<file path="src/rtl/fact_engine.sv">
// fact_engine: iterative factorial engine.
// A go pulse in IDLE latches n, LOAD seeds the product with one, MULT
// multiplies by a down-counter once per cycle, and DONE presents the
// registered result with a one-cycle done pulse.
// Optional feature macro: FACT_OVF_CHECK_EN (sticky overflow flag on err).
module fact_engine #(
    parameter int WIDTH = 32,
    parameter int NW    = 4
) (
    input  logic             clk,
    input  logic             rst_n,
    input  logic             go,
    input  logic [NW-1:0]    n,
    output logic [WIDTH-1:0] result,
    output logic             done,
    output logic             busy,
    output logic             err
);

    typedef enum logic [1:0] {
        IDLE,
        LOAD,
        MULT,
        DONE
    } state_t;

    localparam logic [NW-1:0] CNT_ONE = 1;

    state_t           state;
    logic [NW-1:0]    cnt;
    logic [WIDTH-1:0] prod;
    logic [WIDTH-1:0] cnt_ext;
    logic [WIDTH-1:0] prod_next;

    assign cnt_ext = {{(WIDTH-NW){1'b0}}, cnt};

`ifdef FACT_OVF_CHECK_EN
    logic [2*WIDTH-1:0] full;
    logic               ovf;

    assign full      = {{WIDTH{1'b0}}, prod} * {{WIDTH{1'b0}}, cnt_ext};
    assign prod_next = full[WIDTH-1:0];

    // Sticky overflow tracking: cleared on LOAD, set by any MULT step whose
    // upper product half is nonzero, and reported on err when DONE is entered.
    always_ff @(posedge clk or negedge rst_n) begin
        if (!rst_n) begin
            ovf <= 1'b0;
            err <= 1'b0;
        end else begin
            case (state)
                LOAD: begin
                    ovf <= 1'b0;
                    err <= 1'b0;
                end
                MULT: begin
                    if (cnt > CNT_ONE) begin
                        if (|full[2*WIDTH-1:WIDTH])
                            ovf <= 1'b1;
                    end else begin
                        err <= ovf;
                    end
                end
                default: ;
            endcase
        end
    end
`else
    assign prod_next = prod * cnt_ext;
    assign err       = 1'b0;
`endif

    // Control FSM and datapath: all outputs are registered here, so the
    // wrapper above never sees a combinational path from go/n.
    always_ff @(posedge clk or negedge rst_n) begin
        if (!rst_n) begin
            state  <= IDLE;
            cnt    <= '0;
            prod   <= '0;
            result <= '0;
            done   <= 1'b0;
            busy   <= 1'b0;
        end else begin
            done <= 1'b0;
            case (state)
                IDLE: begin
                    if (go) begin
                        cnt   <= n;
                        busy  <= 1'b1;
                        state <= LOAD;
                    end
                end
                LOAD: begin
                    prod   <= {{(WIDTH-1){1'b0}}, 1'b1};
                    result <= '0;
                    state  <= MULT;
                end
                MULT: begin
                    if (cnt > CNT_ONE) begin
                        prod <= prod_next;
                        cnt  <= cnt - CNT_ONE;
                    end else begin
                        result <= prod;
                        done   <= 1'b1;
                        busy   <= 1'b0;
                        state  <= DONE;
                    end
                end
                DONE: begin
                    state <= IDLE;
                end
                default: begin
                    state <= IDLE;
                end
            endcase
        end
    end

endmodule

</file>
<file path="config.mk">
export PLATFORM = ihp-sg13g2
export DESIGN_NAME = fact_engine
export DESIGN_NICKNAME = d
export VERILOG_FILES = /design/src/rtl/fact_engine.sv
export SDC_FILE = /design/constraint.sdc
export NUM_CORES = 1
export LEC_CHECK = 0
export BUFFER_PORTS_ARGS = -buffer_cell sg13g2_buf_4
export CORE_ASPECT_RATIO = 1.75
export CORE_MARGIN = 17
export CORE_UTILIZATION = 40
export DETAILED_ROUTE_END_ITERATION = 12
export PLACE_DENSITY = 0.64
export SYNTH_ARGS = -nofsm -noshare
export SYNTH_HDL_FRONTEND = slang
export SYNTH_SLANG_ARGS = --single-unit
</file>
<file path="constraint.sdc">
create_clock -name clk -period 2.4 [get_ports clk]
set_input_delay 0.36 -clock clk [delete_from_list [all_inputs] [get_ports clk]]
set_output_delay 0.36 -clock clk [all_outputs]
set_load 0.05 [all_outputs]
</file>
# After elaboration in Yosys (flattened, before gate mapping)
# Index checks and enable logic that the tools add are counted.
dict set report word_totals {
  wordCells 38
  regBits 72
}
dict set report classes {
  reduce_logical 8
  n_eq_ne 6
  n_lt_le_gt_ge 1
  muxes 15
  mul 1
  addsub 1
}
# op n
set ops {}
lappend ops {{32-bit case mux with 2 select lines} 2}
lappend ops {{32-bit 2-to-1 mux} 2}
lappend ops {{32-bit by 4-bit multiplier with 32-bit output} 1}
lappend ops {{4-bit 2-to-1 mux} 2}
lappend ops {{2-bit case mux with 4 select lines} 1}
lappend ops {{4-bit case mux with 2 select lines} 1}
lappend ops {{2-bit != test, second input constant} 3}
lappend ops {{2-bit AND reduction} 3}
lappend ops {{3-bit AND reduction} 2}
lappend ops {{2-bit equality test, second input constant} 2}
lappend ops {{4-bit by 1-bit greater-than comparator with 1-bit output, second input constant} 1}
lappend ops {{1-bit 2-to-1 mux} 4}
lappend ops {{2-bit 2-to-1 mux} 2}
lappend ops {{2-bit nonzero test} 2}
lappend ops {{4-bit by 1-bit subtractor with 4-bit output, second input constant} 1}
lappend ops {{2-bit by 1-bit equality test with 1-bit output, second input constant} 1}
lappend ops {{2-bit zero test} 1}
lappend ops {{1-bit case mux with 2 select lines} 1}

# Logic depth before layout (Yosys ltp)
# Gate-level depths: netlist of run 1.
dict set report depth {
  ltp_word 3
  depth_mapped 20
  depth_no_buf 16
}

# Least setup slack after synthesis of run 1
# Ideal clock, no wire load.
dict set report synth_path {
  path_kind {register to register}
  start {register cnt[3]}
  end {register prod[30]}
  setup_slack_ns -0.181
  required_ns 2.272
  arrival_time_ns 2.453
  setup_time_ns 0.128
  path_stages_with_launch 20
  cell_sequence {dfrbpq_1 -> buf_16 -> nand4_1 -> a21o_1 -> buf_1 -> xnor2_1 -> xnor2_1 -> xnor2_1 -> and3_1 -> or2_1 -> buf_2 -> a221oi_1 -> a21oi_2 -> o21ai_1 -> a22oi_1 -> o21ai_1 -> nand2_2 -> a21o_1 -> xnor2_1 -> o21ai_1}
}
dict set report synth_via {
  elab_chain_cells 3
  elab_cells_between_ends 6
  classes_between {1 x mul; 1 x order compare; 1 x eq/ne; 2 x mux; 1 x reduce/logical}
}
# item line
set synth_rtl {}
lappend synth_rtl {{start: declaration} 30} ;# logic [NW-1:0] cnt;
lappend synth_rtl {{start signal: assignment} 88} ;# cnt <= n;
lappend synth_rtl {{start signal: assignment} 101} ;# cnt <= cnt - CNT_ONE;
lappend synth_rtl {{32-bit by 4-bit multiplier with 32-bit output or 4-bit by 1-bit greater-than comparator with 1-bit output (tied branches)} {69, 99}}
lappend synth_rtl {{32-bit 2-to-1 mux or 2-bit != test (tied branches)} -}
lappend synth_rtl {{32-bit case mux with 2 select lines or 2-bit AND reduction (tied branches)} -}
lappend synth_rtl {{end signal: assignment} 94} ;# prod <= {{(WIDTH-1){1'b0}}, 1'b1};
lappend synth_rtl {{end signal: assignment} 100} ;# prod <= prod_next;
lappend synth_rtl {{end: declaration} 31} ;# logic [WIDTH-1:0] prod;
# Parallel ways exist; a longest one is shown, timed or not. The select of a mux whose other input is x is not followed.
# A chain may end at the register's enable or synchronous reset.

# Worst setup path in the final report of run 1
dict set report layout_path {
  start {register cnt[2]}
  end {register prod[30]}
}
# Same word-level chain as after synthesis.

==> results_dict.tcl, run 1 <==
set metrics [dict create \
    fp.dieW_um 173 \
    syn_inst 1079 \
    grt_pass1_vias 7825 \
    cp.required_ns 2.58 \
    n_tap_cell 0 \
    dp_slack_ns -0.308 \
    grt_overflow 0 \
    synth_area_um2 13500 \
    power_switching_mw 3.04 \
    numCtsBuffers 17 \
    ys.flop_type "dfrbpq_1" \
    leakage_nw 1040 \
    start_util 0.410 \
    min_to "cnt[3]" \
    p_int_mw 4.98 \
    outcome "finished with violations" \
    drcViolationCount 0 \
    cpMostUsedCell "xnor2_1" \
    fin_cells 1486 \
    drv_fanout 1 \
    fin_nets 1487 \
    hpwl_um 25300 \
    synth-seq-area-share 0.261 \
    final_max_slew_viol_count 0 \
    drt_pre_antenna_iters 4 \
    reg2reg_depth 19 \
    via_per_inst 5.77 \
    max_freq_ghz 0.375 \
    design_area_um2 17900 \
    criticalPathCategory "flop to flop" \
    critical_path_arrival_ns 2.85 \
    ir_drop_mv 13.1 \
    synth_cell_types 33 \
    cp-start-kind "flop" \
    yosys_warnings 1 \
    clkSinkCount 72 \
    synth.top_cell.area_share 0.261 \
    crit_path_top_delay_cell "dfrbpq_2" \
    fillers 2008 \
    cts_root_buf "buf_8" \
    place.gp.congestion 0.479 \
    whs_path_depth 3 \
    routed-wl-metal4_um 2400 \
    rr_startpoint "cnt[2]" \
    cts-hold-fix-buffers 0 \
    p_clk_frac 0.184 \
    synth_nets 1086 \
    final_layout_size_suffix_gt1_frac 0.123 \
    io_pins 42 \
    io_buffers 40 \
    setup_viol 14 \
    grt_first_pass_wirelength_um 50100 \
    max-cap-violations 0 \
    violations "max-fanout violations, negative setup slack" \
    hold_viol 0 \
    die_h_um 277 \
    grt_max_degree 17 \
    cts_tree "built" \
    power_density_nw_per_um2 447 \
    synth_top_area_cell "dfrbpq_1" \
    crit_fanout 7 \
    p_sw_frac 0.379 \
    synth.area.top_cells "dfrbpq_1 26%, xnor2_1 14%, o21ai_1 9.5%" \
    endpoint_kind "flop" \
    place_inst 1397 \
    yosys.cell_count.top_type "nand2_1" \
    hp-class "primary input to flop" \
    timing.final.crit_share 1.11 \
    p_total_mw 8.02 \
    min_period_ns 2.67 \
    synth_common_cells "168 x nand2_1, 141 x o21ai_1, 130 x xnor2_1" \
    wl_per_cell_um 21.6 \
    pwr-share-comb 0.518 \
    final.setup.worst_slack_ns -0.269 \
    cp_slowest_stage_delay_ns 0.24 \
    ys_seq_elements 72 \
    r2r-end "prod[30]" \
    tightest_slew_ns 0.380 \
    diodes 0 \
    ant_nets 0 \
    maxSlewHeadroom 0.849 \
    hold_slack_ns 0.254 \
    drt_wl_total_um 32100 \
    syn_area_per_cell_um2 12.5 \
    crit_chain "buf_4 > nand4_1 > a21o_1 > buf_2 > xnor2_1 > xnor2_1 > xnor2_1 > and3_1 > or2_1 > a221oi_1 > buf_8 > a21oi_2 > o21ai_1 > a22oi_1 > o21ai_1 > a21oi_1 > a21o_1 > xnor2_1 > o21ai_1" \
    track_usage 0.0895 \
    p_seq_frac 0.299 \
    core-area_um2 33000 \
    fin_setup_tns_ns -2.28 \
    grt_setup_unrepaired "true" \
    antenna_found_initial 0 \
    path_clk_slew_ns 0.03 \
    num_rows 63 \
    worst_clock_skew_ns 0.00929 \
    area_delta_synth_final_pct 32.4 \
    post_dp_cell_area_um2 16200 \
    die_area_um2 48000 \
    vias 8577 \
    clockBufferDepth 2 \
    wl_metal2_um 19400 \
    finish.utilization 0.543 \
    r2r_slack_ns -0.27 \
    holdCritStartpoint "n[3]" \
    clk-insertion-delay-late_ns 0.30 \
    htreeDepth 4 \
    drtIter0Drc 629 \
    metal3WireLength_um 10300 \
]
state kept, by name (all words and copies together), names as in the netlist:
register	flops
prod	32
result	32
cnt	4
state	2
busy	1
done	1
worst max-delay path, delay by kind of cell, from the launching register on:
kind	cells	cell delay [ns]
AND/OR/NAND/NOR	3	0.34
buffers and inverters	3	0.37
flip-flops	1	0.24
AO/OA/AOI/OAI	9	1.19
XOR/XNOR	4	0.43
metal layers:
layer,share of wire,vias up,global-route usage
Metal1,-,4509,-
Metal2,0.61,3750,0.276
Metal3,0.32,318,0.101
Metal4,0.075,0,0.00443
Metal5,0,-,0
logic make-up (layout without fill, tap and decap cells):
| family | Yosys count | after routing | share of synthesized area |
|---|---|---|---|
| AND/OR/NAND/NOR | 441 | 441 | 0.275 |
| AO/OA/AOI/OAI | 254 | 254 | 0.185 |
| XOR/XNOR | 172 | 172 | 0.184 |
| buffers and inverters | 132 | 539 | 0.0849 |
| flip-flops | 72 | 72 | 0.261 |
| multiplexers | 7 | 7 | 0.00939 |
| other | 1 | 1 | 0.000536 |
power by group through the flow:
| stage | Sequential, mW | Combinational [mW] | Clock (mW) |
|---|---|---|---|
| after global placement | 2.39 | 3.75 | 0 |
| after CTS | 2.39 | 3.95 | 1.49 |
| after floorplan | 2.42 | 2.50 | 0 |
| after detailed placement | 2.40 | 3.80 | 0 |
| final | 2.39 | 4.15 | 1.47 |
| after global routing | 2.43 | 4.55 | 1.55 |
placed cells by master, fill, tap and decap left out, drive strengths merged:
master / count
or4: 3
nor2b: 19
or3: 1
nand2b: 31
nor4: 6
nand4: 25
nor2: 46
mux2: 7
xor2: 42
a21oi: 55
and3: 2
a22oi: 26
dfrbpq: 72
o21ai: 141
buf: 482
tielo: 1
inv: 57
or2: 21
and2: 28
a21o: 19
nand3: 71
nor3: 14
xnor2: 130
nand3b: 4
nand2: 170
a221oi: 13
worst max path at each step:
stage	startpoint	endpoint	cells after the start
floorplan	cnt[2]	prod[30]	19
global placement	cnt[2]	prod[30]	19
CTS	cnt[2]	prod[30]	19
detailed placement	cnt[2]	prod[30]	20
finish	cnt[2]	prod[30]	19
global route	cnt[2]	prod[30]	19
repair_timing:
item / 4_1_cts / 5_1_grt
setup buffers: 42 / 29
pin swaps: 66 / 73
gates resized for setup: 41 / 43
endpoints found under the setup margin: 15 / 19
area by class of cell:
class,instances,area (um^2),area share
repair buffers,465,4260,0.238
multi-input cells,874,9060,0.505
flip-flops and latches,72,3540,0.197
clock buffers,17,749,0.0418
clock inverters,8,43.5,0.00243
inverters,49,267,0.0149
tie cells,1,7.26,0.000405
(Power assumes the default switching activity.)
==> run 2, diff against run 1 <==
CORE_ASPECT_RATIO = unset   (was 1.75)
==> results_dict.tcl, run 2 (same netlist as run 1, synthesis figures left out) <==
set metrics [dict create \
    outcome "finished with violations" \
    violations "max-fanout violations, negative setup slack" \
    grt_first_pass_wirelength_um 46800 \
    cp.required_ns 2.57 \
    cp-start-kind "flop" \
    clk-insertion-delay-late_ns 0.30 \
    drv_fanout 1 \
    use_metal4 0.00278 \
    antenna_found_initial 0 \
    max_freq_ghz 0.380 \
    die_h_um 218 \
    fp.dieW_um 218 \
    n_tap_cell 0 \
    hold_slack_ns 0.286 \
    final.setup.worst_slack_ns -0.231 \
    critical_path_arrival_ns 2.80 \
    reg_top3 "prod x32, result x32, cnt x4" \
    fin_nets 1455 \
    track_usage 0.0813 \
    reg2reg_depth 20 \
    area_delta_synth_final_pct 29.7 \
    pwr-share-comb 0.513 \
    gr-usage-metal2 0.204 \
    maxSlewHeadroom 0.872 \
    clockBufferDepth 2 \
    via_per_inst 5.62 \
    grt_overflow 0 \
    path_clk_slew_ns 0.03 \
    cts_tree "built" \
    min_period_ns 2.63 \
    setup_viol 12 \
    io_pins 42 \
    num_rows 48 \
    timing.final.crit_share 1.10 \
    p_int_mw 4.94 \
    wl_per_cell_um 20.2 \
    endpoint_kind "flop" \
    max-cap-violations 0 \
    r2r-end "prod[22]" \
    leakage_nw 1080 \
    die_area_um2 47500 \
    r2r_slack_ns -0.23 \
    grt_setup_unrepaired "true" \
    dp_slack_ns -0.288 \
    p_sw_frac 0.372 \
    hpwl_um 23200 \
    grtUsagemetal3 0.127 \
    drtIter0Drc 484 \
    drt_wl_total_um 29300 \
    place.gp.congestion 0.464 \
    crit_fanout 7 \
    final_common_cell "buf_1" \
    p_clk_frac 0.185 \
    layout_common_cells "325 x buf_1, 163 x nand2_1, 141 x o21ai_1, 130 x xnor2_1, 71 x nand3_1" \
    core-area_um2 33300 \
    drcViolationCount 0 \
    final_max_slew_viol_count 0 \
    drt_pre_antenna_iters 5 \
    worst_clock_skew_ns 0.00340 \
    diodes 0 \
    numCtsBuffers 17 \
    htreeDepth 4 \
    p_seq_frac 0.303 \
    tightest_slew_ns 0.322 \
    finish.utilization 0.528 \
    rr_startpoint "cnt[3]" \
    final_layout_size_suffix_gt1_frac 0.110 \
    grt_pass1_vias 7799 \
    ir_drop_mv 14.4 \
    power_switching_mw 2.93 \
    hp-class "primary input to asynchronous set/reset pin" \
    start_util 0.407 \
    p_total_mw 7.87 \
    hold_viol 0 \
    power_density_nw_per_um2 448 \
    busiest_layer "Metal2" \
    io_buffers 40 \
    vias 8172 \
    criticalPathCategory "flop to flop" \
    fin_setup_tns_ns -1.48 \
    ant_nets 0 \
    clkSinkCount 72 \
    grt_max_degree 17 \
    cts_root_buf "buf_8" \
]
[run 2: cell count changes in the layout (fill, tap and decap cells not counted), sizes merged]
cell	previous run	this run
buf	482	450
[run 2: routing by layer]
| layer | routed length, um | part of all wire |
|---|---|---|
| Metal2 | 15500 | 0.53 |
| Metal3 | 12600 | 0.43 |
| Metal4 | 1180 | 0.040 |
| Metal5 | 0 | 0 |
[run 2: stage by stage]
stage          cell area (um^2)  std cells
2_1_floorplan             13600       1079
3_3_place_gp              16100       1380
3_5_place_dp              16100       1380
4_1_cts                   17300       1436
5_1_grt                   17600       1454
6_report                  17600       1454
[run 2: worst max-delay path by stage]
stage,from,end,slack [ns],depth (start not counted)
floorplan,cnt[2],prod[30],-0.15,19
global placement,cnt[2],prod[30],-0.24,19
detailed placement,cnt[1],prod[30],-0.29,20
CTS,cnt[3],prod[22],-0.16,19
global route,cnt[3],prod[22],-0.44,20
finish,cnt[3],prod[22],-0.23,20
[run 2: what timing repair did]
| item | in CTS | in global routing |
|---|---|---|
| setup buffers | 31 | 19 |
| pin swaps | 48 | 52 |
| endpoints found under the setup margin | 15 | 19 |
| resized for setup | 34 | 23 |
| hold buffers | 0 | 0 |
| gates cloned | 0 | 0 |
[run 2: power groups by stage]
stage	Clock, mW	Combinational [mW]	Sequential (mW)
detailed placement	0	3.74	2.39
global placement	0	3.68	2.39
global route	1.54	4.42	2.42
CTS	1.48	3.91	2.39
finish	1.45	4.04	2.38
floorplan	0	2.50	2.42
[run 2: final cells by class]
cell class / instances / area, um^2
Fill cell: 1988 / 15700
Clock buffer: 17 / 749
Sequential cell: 72 / 3540
Clock inverter: 8 / 43.5
Multi-Input combinational cell: 874 / 8980
Timing Repair Buffer: 433 / 3970
Inverter: 49 / 267
Tie cell: 1 / 7.26
[run 2: critical path: stages (launching register included)]
cell and delay [ns]:
dfrbpq_2 0.21, buf_8 0.09, buf_2 0.11, nand2_1 0.07
xor2_1 0.11, xnor2_1 0.17, xnor2_1 0.14, buf_2 0.10
a21oi_1 0.11, a21o_1 0.12, a21oi_1 0.09, a21o_1 0.14
a221oi_1 0.14, buf_2 0.15, nor3_2 0.05, a221oi_1 0.22
o21ai_1 0.11, a21oi_1 0.09, o21ai_1 0.09, xnor2_1 0.11
o21ai_1 0.09
==> run 3, diff against run 2 <==
ABC_AREA = 0   (was unset)
BUFFER_PORTS_ARGS = unset   (was -buffer_cell sg13g2_buf_4)
DONT_BUFFER_PORTS = 1   (was unset)
PLACE_DENSITY = 0.63   (was 0.64)
==> results_dict.tcl, run 3 (same netlist as run 1, synthesis figures left out) <==
set metrics [dict create \
    outcome "finished with violations" \
    violations "max-fanout violations, negative setup slack" \
    antenna_found_initial 0 \
    num_rows 48 \
    clk-insertion-delay-late_ns 0.30 \
    crit_path_top_delay_cell "dfrbpq_2" \
    crit_chain "buf_8 > a22oi_1 > o21ai_1 > xnor2_1 > xnor2_1 > xnor2_1 > nor4_2 > buf_2 > a221oi_1 > buf_8 > a21oi_2 > o21ai_1 > a22oi_1 > o21ai_1 > buf_1 > a21oi_2 > a21o_1 > xnor2_1 > o21ai_1" \
    io_buffers 0 \
    r2r_slack_ns -0.33 \
    min_period_ns 2.73 \
    cts_tree "built" \
    max_freq_ghz 0.366 \
    post_dp_cell_area_um2 15400 \
    grt_first_pass_wirelength_um 46600 \
    p_seq_frac 0.344 \
    place.gp.congestion 0.438 \
    setup_viol 16 \
    timing.final.crit_share 1.14 \
    leakage_nw 1120 \
    io_pins 42 \
    core-area_um2 33300 \
    cts-hold-fix-buffers 0 \
    clkSinkCount 72 \
    n_tap_cell 0 \
    grt_setup_unrepaired "true" \
    ir_drop_mv 7.43 \
    wl_per_cell_um 20.3 \
    power_switching_mw 2.88 \
    clockBufferDepth 2 \
    drtIter0Drc 387 \
    critical_path_arrival_ns 2.91 \
    drv_fanout 1 \
    rr_startpoint "cnt[3]" \
    hold_viol 0 \
    criticalPathCategory "flop to flop" \
    cp_slowest_stage_delay_ns 0.26 \
    wl_metal2_um 15600 \
    ant_nets 0 \
    layout_common_cells "342 x buf_1, 163 x nand2_1, 141 x o21ai_1, 130 x xnor2_1, 71 x nand3_1" \
    p_clk_frac 0.200 \
    reg_top3 "prod x32, result x32, cnt x4" \
    die_area_um2 47500 \
    routed-wl-metal4_um 1010 \
    max-cap-violations 0 \
    metal3WireLength_um 12200 \
    design_area_um2 16800 \
    grt_pass1_vias 7912 \
    final.setup.worst_slack_ns -0.334 \
    worst_clock_skew_ns 0.00837 \
    grt_overflow 0 \
    crit_fanout 8 \
    hp-class "primary input to asynchronous set/reset pin" \
    endpoint_kind "flop" \
    reg2reg_depth 19 \
    final_max_slew_viol_count 0 \
    track_usage 0.0800 \
    p_sw_frac 0.382 \
    p_int_mw 4.65 \
    vias 8140 \
    area_delta_synth_final_pct 24.0 \
    final_layout_size_suffix_gt1_frac 0.0748 \
    maxSlewHeadroom 0.840 \
    pwr-share-comb 0.456 \
    cp-start-kind "flop" \
    hpwl_um 22200 \
    die_h_um 218 \
    drcViolationCount 0 \
    hold_slack_ns 0.167 \
    start_util 0.407 \
    numCtsBuffers 17 \
    tightest_slew_ns 0.401 \
    fillers 2016 \
    grt_max_degree 73 \
    diodes 0 \
    cp.required_ns 2.57 \
    dp_slack_ns -0.350 \
    finish.utilization 0.504 \
    power_density_nw_per_um2 449 \
    fp.dieW_um 218 \
    r2r-end "prod[30]" \
    path_clk_slew_ns 0.03 \
    final_common_cell "buf_1" \
    drt_pre_antenna_iters 4 \
    via_per_inst 5.74 \
    drt_wl_total_um 28800 \
    htreeDepth 4 \
    cts_root_buf "buf_8" \
    fin_nets 1412 \
]
==> run 3: changes by cell type in the layout (fill, tap and decap cells not counted), sizes merged <==
cell | previous run | this run
buf | 450 | 414
==> run 3: through the flow <==
stage	cells	power (mW)	TNS, ns
final	1418	7.53	-2.99
after global routing	1418	8.03	-6.76
after CTS	1401	7.47	-1.80
after detailed placement	1348	5.87	-2.43
after global placement	1348	5.81	-1.39
after floorplan	1079	4.92	-0.337
==> run 3: layout make-up <==
cell class                 count  area (um^2)  area share
clock buffer                  24          800      0.0477
clock inverter                 8         43.5     0.00260
multi-input combinational    874         8980       0.535
timing repair buffer         390         3150       0.187
tie                            1         7.26    0.000433
inverter                      49          267      0.0159
sequential                    72         3530       0.211
==> run 3: worst max-delay path, delay by kind of cell (launching register included) <==
family          cells  cell delay, ns
compound gates     10            1.21
simple gates        1            0.09
buf+inv             4            0.46
flops               1            0.26
xor+xnor            4            0.59
==> run 3: power by group through the flow <==
stage	Clock (mW)	Sequential [mW]	Combinational (mW)
6_report	1.51	2.59	3.43
5_1_grt	1.58	2.63	3.81
4_1_cts	1.53	2.59	3.35
3_5_place_dp	0	2.60	3.27
3_3_place_gp	0	2.59	3.22
2_1_floorplan	0	2.42	2.50
==> run 3: layer usage <==
metal   up-vias  GRT usage  share of wire
Metal5        -          0        0.00010
Metal2     3573      0.202           0.54
Metal1     4353          -              -
Metal3      212      0.126           0.42
Metal4        2    0.00139          0.035
==> run 3: worst max path at each step <==
stage	start	to	slack [ns]	cells after the start
after global routing	cnt[2]	prod[31]	-0.56	19
final	cnt[3]	prod[30]	-0.33	19
after floorplan	cnt[2]	prod[30]	-0.15	19
after global placement	cnt[2]	prod[30]	-0.23	19
after detailed placement	cnt[2]	prod[31]	-0.35	19
after CTS	cnt[3]	prod[31]	-0.24	19
==> run 3: what timing repair did <==
action	in CTS	in global routing
resized for setup	23	34
pin swaps	26	54
setup endpoints to repair	18	19
setup buffers	21	18
